==> src/rtl/updown_sweep_ctrl.sv <==
// updown_sweep_ctrl
// Drives a WIDTH-bit up/down counter from a lower bound to an upper bound and
// back, repeating for a programmed number of sweeps, then pulses done.
// The bounds and sweep count are captured when a start is accepted, so input
// changes during a run have no effect. All outputs are registered. Each output
// register is loaded from the next-state decode, so it changes on the same
// edge as the state.

module updown_sweep_ctrl #(
  parameter int WIDTH = 4,
  parameter int CW    = 4
) (
  input  logic             clk,
  input  logic             reset,
  input  logic             start,
  input  logic             abort,
  input  logic [WIDTH-1:0] lo,
  input  logic [WIDTH-1:0] hi,
  input  logic [CW-1:0]    cycles,
  output logic [WIDTH-1:0] Q,
  output logic             M,
  output logic             busy,
  output logic             done,
  output logic             err,
  output logic [CW-1:0]    sweeps
);

  typedef enum logic [1:0] {
    S_IDLE = 2'd0,
    S_UP   = 2'd1,
    S_DOWN = 2'd2,
    S_DONE = 2'd3
  } state_t;

  localparam logic [WIDTH-1:0] ONE_W  = {{(WIDTH-1){1'b0}}, 1'b1};
  localparam logic [WIDTH-1:0] ZERO_W = {WIDTH{1'b0}};
  localparam logic [CW-1:0]    ONE_C  = {{(CW-1){1'b0}}, 1'b1};
  localparam logic [CW-1:0]    ZERO_C = {CW{1'b0}};

  // Registered state and datapath
  state_t           r_state;
  logic [WIDTH-1:0] r_q;
  logic [WIDTH-1:0] r_lo;
  logic [WIDTH-1:0] r_hi;
  logic [CW-1:0]    r_cycles;
  logic [CW-1:0]    r_sweeps;
  logic             r_m;
  logic             r_busy;
  logic             r_done;
  logic             r_err;

  // Next-state values
  state_t           w_next_state;
  logic [WIDTH-1:0] w_q_next;
  logic [WIDTH-1:0] w_lo_next;
  logic [WIDTH-1:0] w_hi_next;
  logic [CW-1:0]    w_cycles_next;
  logic [CW-1:0]    w_sweeps_next;
  logic             w_err_next;
  logic             w_start_ok;
  logic [CW-1:0]    w_sweeps_inc;

  // A start is only legal with a non-empty range and a non-zero sweep count.
  // This also guarantees the counter never wraps during a run.
  assign w_start_ok   = (lo < hi) && (cycles != ZERO_C);
  assign w_sweeps_inc = r_sweeps + ONE_C;

  // Next-state, counter and bookkeeping decode
  always_comb begin
    w_next_state  = r_state;
    w_q_next      = r_q;
    w_lo_next     = r_lo;
    w_hi_next     = r_hi;
    w_cycles_next = r_cycles;
    w_sweeps_next = r_sweeps;
    w_err_next    = 1'b0;
    case (r_state)
      S_IDLE: begin
        // Abort wins over a simultaneous start: no run and no error.
        if (start && !abort) begin
          if (w_start_ok) begin
            w_lo_next     = lo;
            w_hi_next     = hi;
            w_cycles_next = cycles;
            w_q_next      = lo;
            w_sweeps_next = ZERO_C;
            w_next_state  = S_UP;
          end else begin
            w_err_next    = 1'b1;
          end
        end else begin
          w_next_state = S_IDLE;
        end
      end
      S_UP: begin
        if (abort) begin
          w_next_state = S_IDLE;
        end else if (r_q == r_hi) begin
          // The turnaround: hi is shown for one cycle, then count down.
          w_q_next     = r_q - ONE_W;
          w_next_state = S_DOWN;
        end else begin
          w_q_next     = r_q + ONE_W;
        end
      end
      S_DOWN: begin
        if (abort) begin
          w_next_state = S_IDLE;
        end else if (r_q == r_lo) begin
          w_sweeps_next = w_sweeps_inc;
          if (w_sweeps_inc == r_cycles) begin
            // Last sweep: park the counter on lo.
            w_next_state = S_DONE;
          end else begin
            w_q_next     = r_q + ONE_W;
            w_next_state = S_UP;
          end
        end else begin
          w_q_next = r_q - ONE_W;
        end
      end
      S_DONE: begin
        // DONE always falls back to IDLE; start is ignored here, and abort
        // has the same effect.
        w_next_state = S_IDLE;
      end
      default: begin
        w_next_state = S_IDLE;
        w_q_next     = ZERO_W;
      end
    endcase
  end

  // State, counter and latched run parameters
  always_ff @(posedge clk or posedge reset) begin
    if (reset) begin
      r_state  <= S_IDLE;
      r_q      <= ZERO_W;
      r_lo     <= ZERO_W;
      r_hi     <= ZERO_W;
      r_cycles <= ZERO_C;
      r_sweeps <= ZERO_C;
    end else begin
      r_state  <= w_next_state;
      r_q      <= w_q_next;
      r_lo     <= w_lo_next;
      r_hi     <= w_hi_next;
      r_cycles <= w_cycles_next;
      r_sweeps <= w_sweeps_next;
    end
  end

  // Status flags registered from the next state so they align with the state
  always_ff @(posedge clk or posedge reset) begin
    if (reset) begin
      r_m    <= 1'b0;
      r_busy <= 1'b0;
      r_done <= 1'b0;
      r_err  <= 1'b0;
    end else begin
      r_m    <= (w_next_state == S_UP);
      r_busy <= (w_next_state == S_UP) || (w_next_state == S_DOWN);
      r_done <= (w_next_state == S_DONE);
      r_err  <= w_err_next;
    end
  end

  assign Q      = r_q;
  assign M      = r_m;
  assign busy   = r_busy;
  assign done   = r_done;
  assign err    = r_err;
  assign sweeps = r_sweeps;

endmodule
==> config.mk <==
export PLATFORM = ihp-sg13g2
export DESIGN_NAME = updown_sweep_ctrl
export DESIGN_NICKNAME = d
export VERILOG_FILES = /design/src/rtl/updown_sweep_ctrl.sv
export SDC_FILE = /design/constraint.sdc
export NUM_CORES = 1
export LEC_CHECK = 0
export BUFFER_PORTS_ARGS = -buffer_cell sg13g2_buf_2
export CORE_MARGIN = 25
export CORE_UTILIZATION = 25
export CTS_CLUSTER_DIAMETER = 120
export DETAILED_ROUTE_END_ITERATION = 16
export PLACE_DENSITY = 0.47
export SETUP_SLACK_MARGIN = 0.1
export SYNTH_ARGS = -nofsm -noshare
export SYNTH_HDL_FRONTEND = slang
export SYNTH_SLANG_ARGS = --single-unit
==> constraint.sdc <==
create_clock -name clk -period 1.15 [get_ports clk]
set_input_delay 0.23 -clock clk [delete_from_list [all_inputs] [get_ports clk]]
set_output_delay 0.23 -clock clk [all_outputs]
set_load 0.005 [all_outputs]
==> flow_metrics.tcl, run 1 <==
set metrics [dict create \
    die_w_microns 154 \
    cap_viol_max_count 0 \
    initial_utilization_pct 25.5 \
    cpMaxStageDelayCell "dfrbpq_2" \
    cp_slowest_stage_delay_ns 0.22 \
    grt-ovfl-total 0 \
    dp_hpwl_microns 4610 \
    arrival_ns 1.34 \
    ios 28 \
    rsz0062_at_grt "true" \
    cts_max_level 2 \
    endpoint_kind "flop" \
    cts_buffer_depth 2 \
    syn_to_final_growth_pct 35.3 \
    n_fill_cell 710 \
    syn-num-nets 174 \
    crit_buf_inv 1 \
    insertion_delay_ns 0.20 \
    multi_input_area_sq_um 1310 \
    syn-mean-instance-area_sq_um 17.0 \
    cts_tree "built" \
    postLayoutCoreUtil_pct 34.5 \
    postCtsHoldBufs 0 \
    r2r_end "Q[0]" \
    required_ns 1.22 \
    max_slew_margin_pct 90.3 \
    cts_root_buf "buf_4" \
    hold_depth 2 \
    grt_pass1_wl_microns 8960 \
    yosysSeqAreaShare_pct 47.4 \
    worstRegToRegCells 7 \
    post-route-period-util_pct 111 \
    vias_per_cell 5.38 \
    core_sq_um 10500 \
    hold_viol 0 \
    drtPass1Iterations 4 \
    cp_max_fo 3 \
    register_area_sq_um 1290 \
    synth_warnings 1 \
    rr_startpoint "Q[2]" \
    drive_above_1_share_pct 24.2 \
    ys_seq_elements 26 \
    grt_pass1_vias 1409 \
    antenna_found_initial 0 \
    die_area_sq_um 23600 \
    cp_top_family "simple AND/OR/NAND/NOR gates" \
    clkSinkCount 26 \
    violations "negative setup slack" \
    outcome "finished with violations" \
    final_max_slew_viol_count 0 \
    antenna_cells 0 \
    syn_inst 158 \
    die_y_microns 154 \
    ir_drop_uv 6060 \
    clkTransAtPathRegs_ns 0.05 \
    cp-startpoint "Q[2]" \
    synth_area_sq_um 2690 \
    setup_ws_ns -0.122 \
    place.gp.congestion 0.482 \
    r2r_setup_slack_ns -0.12 \
    grt_max_degree 9 \
    finalCriticalPeriod_ns 1.27 \
    place_ws_ns -0.199 \
    setup_viol 8 \
    fmax_mhz 786 \
    io_buffers 27 \
    wl_per_cell_microns 22.6 \
    wl_microns 5770 \
    critical_path_class "flop to flop" \
    num_rows 27 \
    min_to "r_state[0]" \
    drt_iter0_drc 68 \
    vias 1376 \
    drtAntennaViolNets 0 \
    netlist-cell-type-count 28 \
    p_per_area_nw_per_um2 830 \
    drc 0 \
    min_from "abort" \
    total_leakage_power_uw 0.447 \
    grt_util_all_layers_pct 3.43 \
    nWellTaps 0 \
    hp-class "input pin to flop" \
    drv_fanout 0 \
    max_slew.worst_pin.slew_ns 0.242 \
    nets 271 \
    cts_made_buffers 5 \
    startpoint_type "flop" \
    crit_chain "xnor2_1 > and4_1 > nand4_1 > a22oi_1 > buf_1 > mux2_1 > o21ai_1" \
    fin_worst_skew_ns 0.00356 \
]
==> kinds of logic after synthesis <==
group           synth area share, %
simple gates                   22.0
flops                          47.4
buf+inv                        5.81
compound gates                 10.3
mux                            7.43
xor+xnor                       7.03
==> synth_stat cells, drive strengths merged <==
| library cell | n | area share (%) |
|---|---|---|
| nand3b | 1 | 0.47 |
| nor2b | 7 | 2.5 |
| a21o | 1 | 0.47 |
| buf | 5 | 3.6 |
| and4 | 2 | 1.1 |
| nor4 | 5 | 2.0 |
| nand3 | 8 | 2.7 |
| a21oi | 6 | 2.0 |
| or3 | 1 | 0.47 |
| and3 | 1 | 0.47 |
| nand2 | 13 | 3.5 |
| a221oi | 4 | 2.2 |
| inv | 11 | 2.2 |
| o21ai | 13 | 4.4 |
| dfrbpq | 26 | 47 |
| a22oi | 3 | 1.2 |
| mux2 | 11 | 7.4 |
| xnor2 | 8 | 4.3 |
| xor2 | 5 | 2.7 |
| nand2b | 10 | 3.4 |
| nor2 | 8 | 2.2 |
| or2 | 2 | 0.68 |
| nand4 | 3 | 1.2 |
| nor3 | 3 | 1.0 |
| and2 | 1 | 0.34 |
==> state kept, by name, indices dropped and copies added (netlist names) <==
register / count
M: 1
Q: 4
busy: 1
done: 1
err: 1
r_cycles: 4
r_hi: 4
r_lo: 4
r_state: 2
sweeps: 4
==> what timing repair did <==
item                                    in CTS  in global routing
pin swaps                                    5                  8
setup buffers                                2                  7
endpoints found under the setup margin      20                 25
hold endpoints to repair                     0                  0
gates resized for setup                      4                 15
==> worst max-delay path by stage <==
| stage | to | slack, ns | depth (start not counted) |
|---|---|---|---|
| after CTS | Q[0] | -0.15 | 8 |
| after global placement | Q[2] | -0.17 | 7 |
| after detailed placement | Q[1] | -0.20 | 9 |
| final | Q[0] | -0.12 | 7 |
| after floorplan | Q[0] | -0.05 | 8 |
| after global routing | Q[3] | -0.27 | 8 |
==> power by group <==
| group | switching [uW] | total [uW] | internal (uW) |
|---|---|---|---|
| Combinational | 450 | 972 | 522 |
| Clock | 198 | 374 | 176 |
| Sequential | 110 | 1670 | 1560 |
| Total | 758 | 3020 | 2260 |
==> cells in the final DEF (no fill, tap or decap), types with 4 or more instances in the layout <==
master	n
a221oi_1	4
inv_1	13
nand2_1	10
dfrbpq_2	7
nand2b_1	10
nand3_1	8
mux2_1	11
xor2_1	5
buf_4	5
buf_1	57
o21ai_1	13
buf_2	32
dfrbpq_1	19
nor2b_1	5
xnor2_1	8
nor2_1	7
buf_8	6
==> worst register-to-register path: cells and delay by family (launching register included) <==
family / cells / stage delay, ns
mux: 1 / 0.16
simple gates: 2 / 0.39
compound gates: 2 / 0.17
flops: 1 / 0.22
buf+inv: 1 / 0.10
xor+xnor: 1 / 0.12
==> per-layer routing <==
metal | GRT usage [%] | wire length, microns | vias to the layer above
Metal4 | 0 | 57 | 0
Metal2 | 9.06 | 3310 | 589
Metal1 | - | - | 769
Metal5 | 0 | 0 | -
Metal3 | 5.13 | 2410 | 18
==> final cells by class <==
class	instances	area share (%)
sequential	26	35.4
inverter	11	1.65
clock buffer	6	2.20
multi-input combinational	116	36.1
timing repair buffer	95	24.3
clock inverter	2	0.300
==> stage by stage <==
step,hold WS (ns),cell area (sq um),total power (uW),setup TNS [ns],std cells
finish,0.238,3630,3020,-0.793,256
global placement,0.320,3330,2600,-2.77,239
CTS,0.175,3460,3020,-0.927,249
floorplan,0.272,2720,2310,-0.115,158
detailed placement,0.323,3330,2610,-3.09,239
global route,0.239,3630,3220,-2.21,256
No activity file was read; power rests on OpenSTA's default activity.
==> run 2: changes to the inputs <==
--- a/config.mk
+++ b/config.mk
@@ -11,6 +11,7 @@
 export CTS_CLUSTER_DIAMETER = 120
 export DETAILED_ROUTE_END_ITERATION = 16
 export PLACE_DENSITY = 0.47
+export RECOVER_POWER = 50
 export SETUP_SLACK_MARGIN = 0.1
 export SYNTH_ARGS = -nofsm -noshare
 export SYNTH_HDL_FRONTEND = slang
==> flow_metrics.tcl, run 2 (same netlist as run 1, synthesis figures left out) <==
set metrics [dict create \
    hp-class "input pin to flop" \
    place.gp.congestion 0.482 \
    drtPass1Iterations 4 \
    endpoint_kind "flop" \
    seqPwrFrac_pct 55.4 \
    rsz0062_at_grt "true" \
    fin_tns_setup_ns -0.780 \
    grt_pass1_vias 1409 \
    num_rows 27 \
    io_buffers 27 \
    ir_drop_uv 6060 \
    p_int_uw 2250 \
    drive_above_1_share_pct 23.4 \
    cp_max_fo 4 \
    nets 271 \
    grt_max_degree 9 \
    wl_per_cell_microns 22.6 \
    grt_pass1_wl_microns 8960 \
    drt_iter0_drc 70 \
    max_slew.worst_pin.slew_ns 0.242 \
    drtAntennaViolNets 0 \
    die_w_microns 154 \
    dpl_cell_area_sq_um 3330 \
    crit_chain "nand2_1 > xor2_1 > xor2_1 > nand4_1 > a22oi_1 > buf_1 > mux2_1 > o21ai_1" \
    max_slew_margin_pct 90.3 \
    cts_root_buf "buf_4" \
    vias 1381 \
    fmax_mhz 787 \
    arrival_ns 1.34 \
    min_from "abort" \
    core_sq_um 10500 \
    vias_per_cell 5.39 \
    die_y_microns 154 \
    layout.cells.most_common_list "buf_1, buf_2, dfrbpq_1, inv_1, o21ai_1" \
    min_to "r_state[0]" \
    grt-ovfl-total 0 \
    wl_metal3_microns 2410 \
    stdcell_count 256 \
    postLayoutCellArea_sq_um 3610 \
    dp_hpwl_microns 4610 \
    antenna_found_initial 0 \
    drv_fanout 0 \
    final_max_slew_viol_count 0 \
    required_ns 1.22 \
    hold_depth 2 \
    metal4_length_microns 70 \
    metal2_length_microns 3300 \
    cp_slowest_stage_delay_ns 0.22 \
    initial_utilization_pct 25.5 \
    p_switching_uw 757 \
    cts_buffer_depth 2 \
    mostFrequentLayoutCell "buf_1" \
    insertion_delay_ns 0.20 \
    nWellTaps 0 \
    r2r_end "Q[0]" \
    clkSinkCount 26 \
    ios 28 \
    startpoint_type "flop" \
    dp.cells 239 \
    violations "negative setup slack" \
    clkTransAtPathRegs_ns 0.05 \
    finalCriticalPeriod_ns 1.27 \
    outcome "finished with violations" \
    antenna_cells 0 \
    cts_max_level 2 \
    worst_path_most_repeated_cell "xor2_1" \
    pwr-share-clk_pct 12.4 \
    setup_viol 8 \
    die_area_sq_um 23600 \
    cap_viol_max_count 0 \
    syn_to_final_growth_pct 34.6 \
    r2r_setup_slack_ns -0.12 \
    hold_viol 0 \
    fin_worst_skew_ns 0.00331 \
    wl_microns 5780 \
    switching_share_pct 25.1 \
    grt_util_all_layers_pct 3.43 \
    comb_power_share_pct 32.2 \
    setup_ws_ns -0.120 \
    rr_startpoint "sweeps[1]" \
    total_leakage_power_uw 0.447 \
    cpMaxStageDelayCell "dfrbpq_2" \
    post-route-period-util_pct 110 \
    critical_path_class "flop to flop" \
    drc 0 \
    p_per_area_nw_per_um2 833 \
    cts_made_buffers 5 \
    worstRegToRegCells 8 \
    cts_tree "built" \
]
==> run 2: worst max path at each step <==
stage	startpoint	cells past startpoint	end	slack [ns]
after global placement	Q[2]	7	Q[2]	-0.17
final	sweeps[1]	8	Q[0]	-0.12
after CTS	sweeps[1]	8	Q[0]	-0.15
after floorplan	Q[1]	8	Q[0]	-0.05
after detailed placement	lo[0]	9	Q[1]	-0.20
after global routing	sweeps[1]	8	Q[3]	-0.27
==> run 2: routing by layer <==
layer	global-route usage [%]	share of wire (%)
Metal2	9.06	57
Metal3	5.13	42
Metal4	0	1.2
Metal5	0	0
==> run 2: stage by stage <==
stage / hold WS [ns] / setup slack, ns / util, % / total power (uW)
floorplan: 0.272 / -0.0522 / - / 2310
global placement: 0.320 / -0.172 / 31.6 / 2600
detailed placement: 0.323 / -0.199 / 31.6 / 2610
CTS: 0.175 / -0.149 / 32.9 / 3020
global route: 0.239 / -0.273 / 34.3 / 3220
finish: 0.238 / -0.120 / 34.3 / 3010
==> run 2: critical path, delay by kind of cell (launching register included) <==
family	cells	cell delay [ns]
flip-flops	1	0.22
AO/OA/AOI/OAI	2	0.17
AND/OR/NAND/NOR	2	0.24
XOR/XNOR	2	0.27
multiplexers	1	0.16
buffers and inverters	1	0.10
==> run 2: area by class of cell <==
cell class	count	area (sq um)
Multi-Input combinational cell	116	1310
Clock inverter	2	10.9
Clock buffer	6	79.8
Fill cell	712	6920
Timing Repair Buffer	95	865
Inverter	11	59.9
Sequential cell	26	1290
==> run 2: repair_timing <==
action                                  4_1_cts  5_1_grt
endpoints found under the setup margin       20       25
pin swaps                                     5        8
setup buffers                                 2        7
hold endpoints to repair                      0        0
gates cloned                                  0        0
resized for setup                             4       15
hold buffers                                  0        0
==> run 2: power by group through the flow <==
stage | Clock, uW | Sequential (uW) | Combinational [uW]
2_1_floorplan | 0 | 1680 | 627
3_3_place_gp | 0 | 1690 | 904
3_5_place_dp | 0 | 1690 | 917
4_1_cts | 391 | 1670 | 951
5_1_grt | 434 | 1700 | 1090
6_report | 373 | 1670 | 969
==> run 3: changes to the inputs <==
--- a/config.mk
+++ b/config.mk
@@ -10,7 +10,7 @@
 export CORE_UTILIZATION = 25
 export CTS_CLUSTER_DIAMETER = 120
 export DETAILED_ROUTE_END_ITERATION = 16
-export PLACE_DENSITY = 0.47
+export PLACE_DENSITY = 0.46
 export RECOVER_POWER = 50
 export SETUP_SLACK_MARGIN = 0.1
 export SYNTH_ARGS = -nofsm -noshare
==> constraint.sdc (replaced) <==
create_clock -name clk -period 1.4 [get_ports clk]
set_input_delay 0.28 -clock clk [delete_from_list [all_inputs] [get_ports clk]]
set_output_delay 0.28 -clock clk [all_outputs]
set_load 0.005 [all_outputs]
==> flow_metrics.tcl, run 3 (same netlist as run 1, synthesis figures left out) <==
set metrics [dict create \
    endpoint_kind "flop" \
    postLayoutCoreUtil_pct 30.0 \
    fmax_mhz 776 \
    rsz0062_at_grt "true" \
    drv_fanout 0 \
    layout.cells.most_common_list "buf_2, buf_1, dfrbpq_1" \
    startpoint_type "flop" \
    die_area_sq_um 23600 \
    syn_to_final_growth_pct 17.5 \
    nets 232 \
    cp_slowest_stage_delay_ns 0.22 \
    grt_max_degree 9 \
    drive_above_1_share_pct 18.1 \
    antenna_cells 0 \
    crit_chain "xnor2_1 > and4_1 > nand4_1 > a22oi_1 > buf_1 > mux2_1 > o21ai_1" \
    die_w_microns 154 \
    insertion_delay_ns 0.20 \
    nWellTaps 0 \
    ios 28 \
    arrival_ns 1.36 \
    finalCriticalPeriod_ns 1.29 \
    critical_path_class "flop to flop" \
    setup_viol 0 \
    initial_utilization_pct 25.5 \
    setup_ws_ns 0.112 \
    hold_slack_ns 0.251 \
    vias 1255 \
    clkTransAtPathRegs_ns 0.05 \
    grt_pass1_vias 1312 \
    io_buffers 27 \
    post-route-period-util_pct 92.0 \
    seqPwrFrac_pct 59.0 \
    grt-busiest-layer "Metal2" \
    cp_max_fo 3 \
    cts_made_buffers 5 \
    drt_iter0_drc 69 \
    dp_hpwl_microns 4290 \
    max_slew.worst_pin.slew_ns 0.247 \
    wl_microns 5310 \
    p_int_uw 1730 \
    vias_per_cell 5.81 \
    power_uw 2320 \
    drtAntennaViolNets 0 \
    n_fill_cell 725 \
    fin_worst_skew_ns 0.00634 \
    grt_util_all_layers_pct 3.23 \
    gr-usage-metal2_pct 7.98 \
    grt_util_metal4_pct 0 \
    hp-class "input pin to flop" \
    clkSinkCount 26 \
    drtPass1Iterations 4 \
    cts_tree "built" \
    place.gp.congestion 0.475 \
    ir_drop_uv 5150 \
    die_y_microns 154 \
    postCtsHoldBufs 0 \
    cap_viol_max_count 0 \
    cts_buffer_depth 2 \
    num_rows 27 \
    cts_max_level 2 \
    pwr-share-clk_pct 12.8 \
    wl_per_cell_microns 24.6 \
    drc 0 \
    p_per_area_nw_per_um2 734 \
    core_sq_um 10500 \
    cpMaxStageDelayCell "dfrbpq_1" \
    total_leakage_power_uw 0.471 \
    outcome "finished, final reports clean" \
    p_switching_uw 581 \
    comb_power_share_pct 28.2 \
    hold_viol 0 \
    antenna_found_initial 0 \
    grt_pass1_wl_microns 8400 \
    dpl_cell_area_sq_um 3020 \
    postLayoutCellArea_sq_um 3160 \
    cts_root_buf "buf_4" \
    switching_share_pct 25.1 \
    required_ns 1.47 \
    max_slew_margin_pct 90.2 \
    grtUsagemetal3_pct 5.25 \
    final_max_slew_viol_count 0 \
    place_ws_ns -0.0413 \
    grt-ovfl-total 0 \
]
run 3: cell types whose count changed in the layout (fill, tap and decap cells not counted), sizes merged:
cell  delta
buf     -40
run 3: final cells by class:
class                           count  area [sq um]  share of cell area, %
Sequential cell                    26          1280                   40.5
Clock buffer                        5          72.6                   2.30
Clock inverter                      2          10.9                  0.345
Multi-Input combinational cell    116          1260                   40.1
Timing Repair Buffer               56           470                   14.9
Inverter                           11          59.9                   1.90
run 3: per-layer routing:
metal / part of all wire [%] / vias up / wire length (microns)
Metal1: - / 688 / -
Metal2: 52 / 550 / 2750
Metal3: 47 / 17 / 2500
Metal4: 1.2 / 0 / 63
Metal5: 0 / - / 0
run 3: worst paths after layout:
path	startpoint	to	slack (ns)	cells after the start
worst max-delay path	Q[0]	Q[0]	0.11	7
worst min-delay path	abort	r_state[1]	0.25	2
worst max register to register	Q[0]	Q[0]	0.11	7
worst min register to register	r_lo[0]	r_lo[0]	0.31	2
max in group asynchronous	reset	r_lo[2]	0.65	3
min in group asynchronous	reset	sweeps[1]	0.45	2
run 3: timing repair:
item,in CTS,in global routing
gates resized for setup,0,6
setup endpoints to repair,5,8
setup buffers,4,2
pin swaps,3,3
run 3: worst max-delay path: cells and delay by family (launching register included):
family / cells / cell delay (ns)
xor gates and xnor gates: 1 / 0.13
muxes: 1 / 0.15
DFF: 1 / 0.22
AOI/OAI and AO/OA: 2 / 0.17
buffers and inverters: 1 / 0.10
and+or+nand+nor: 2 / 0.39
run 3: power by group through the flow:
stage / clock, uW / combinational [uW] / sequential, uW
floorplan: 0 / 508 / 1370
global placement: 0 / 637 / 1380
detailed placement: 0 / 644 / 1380
CTS: 312 / 654 / 1370
global route: 346 / 738 / 1390
finish: 296 / 653 / 1370
run 3: metrics by stage:
stage | std cells | TNS [ns]
3_5_place_dp | 203 | -0.109
6_report | 216 | 0
3_3_place_gp | 203 | -0.00154
2_1_floorplan | 158 | 0
4_1_cts | 214 | 0
5_1_grt | 216 | -0.0733
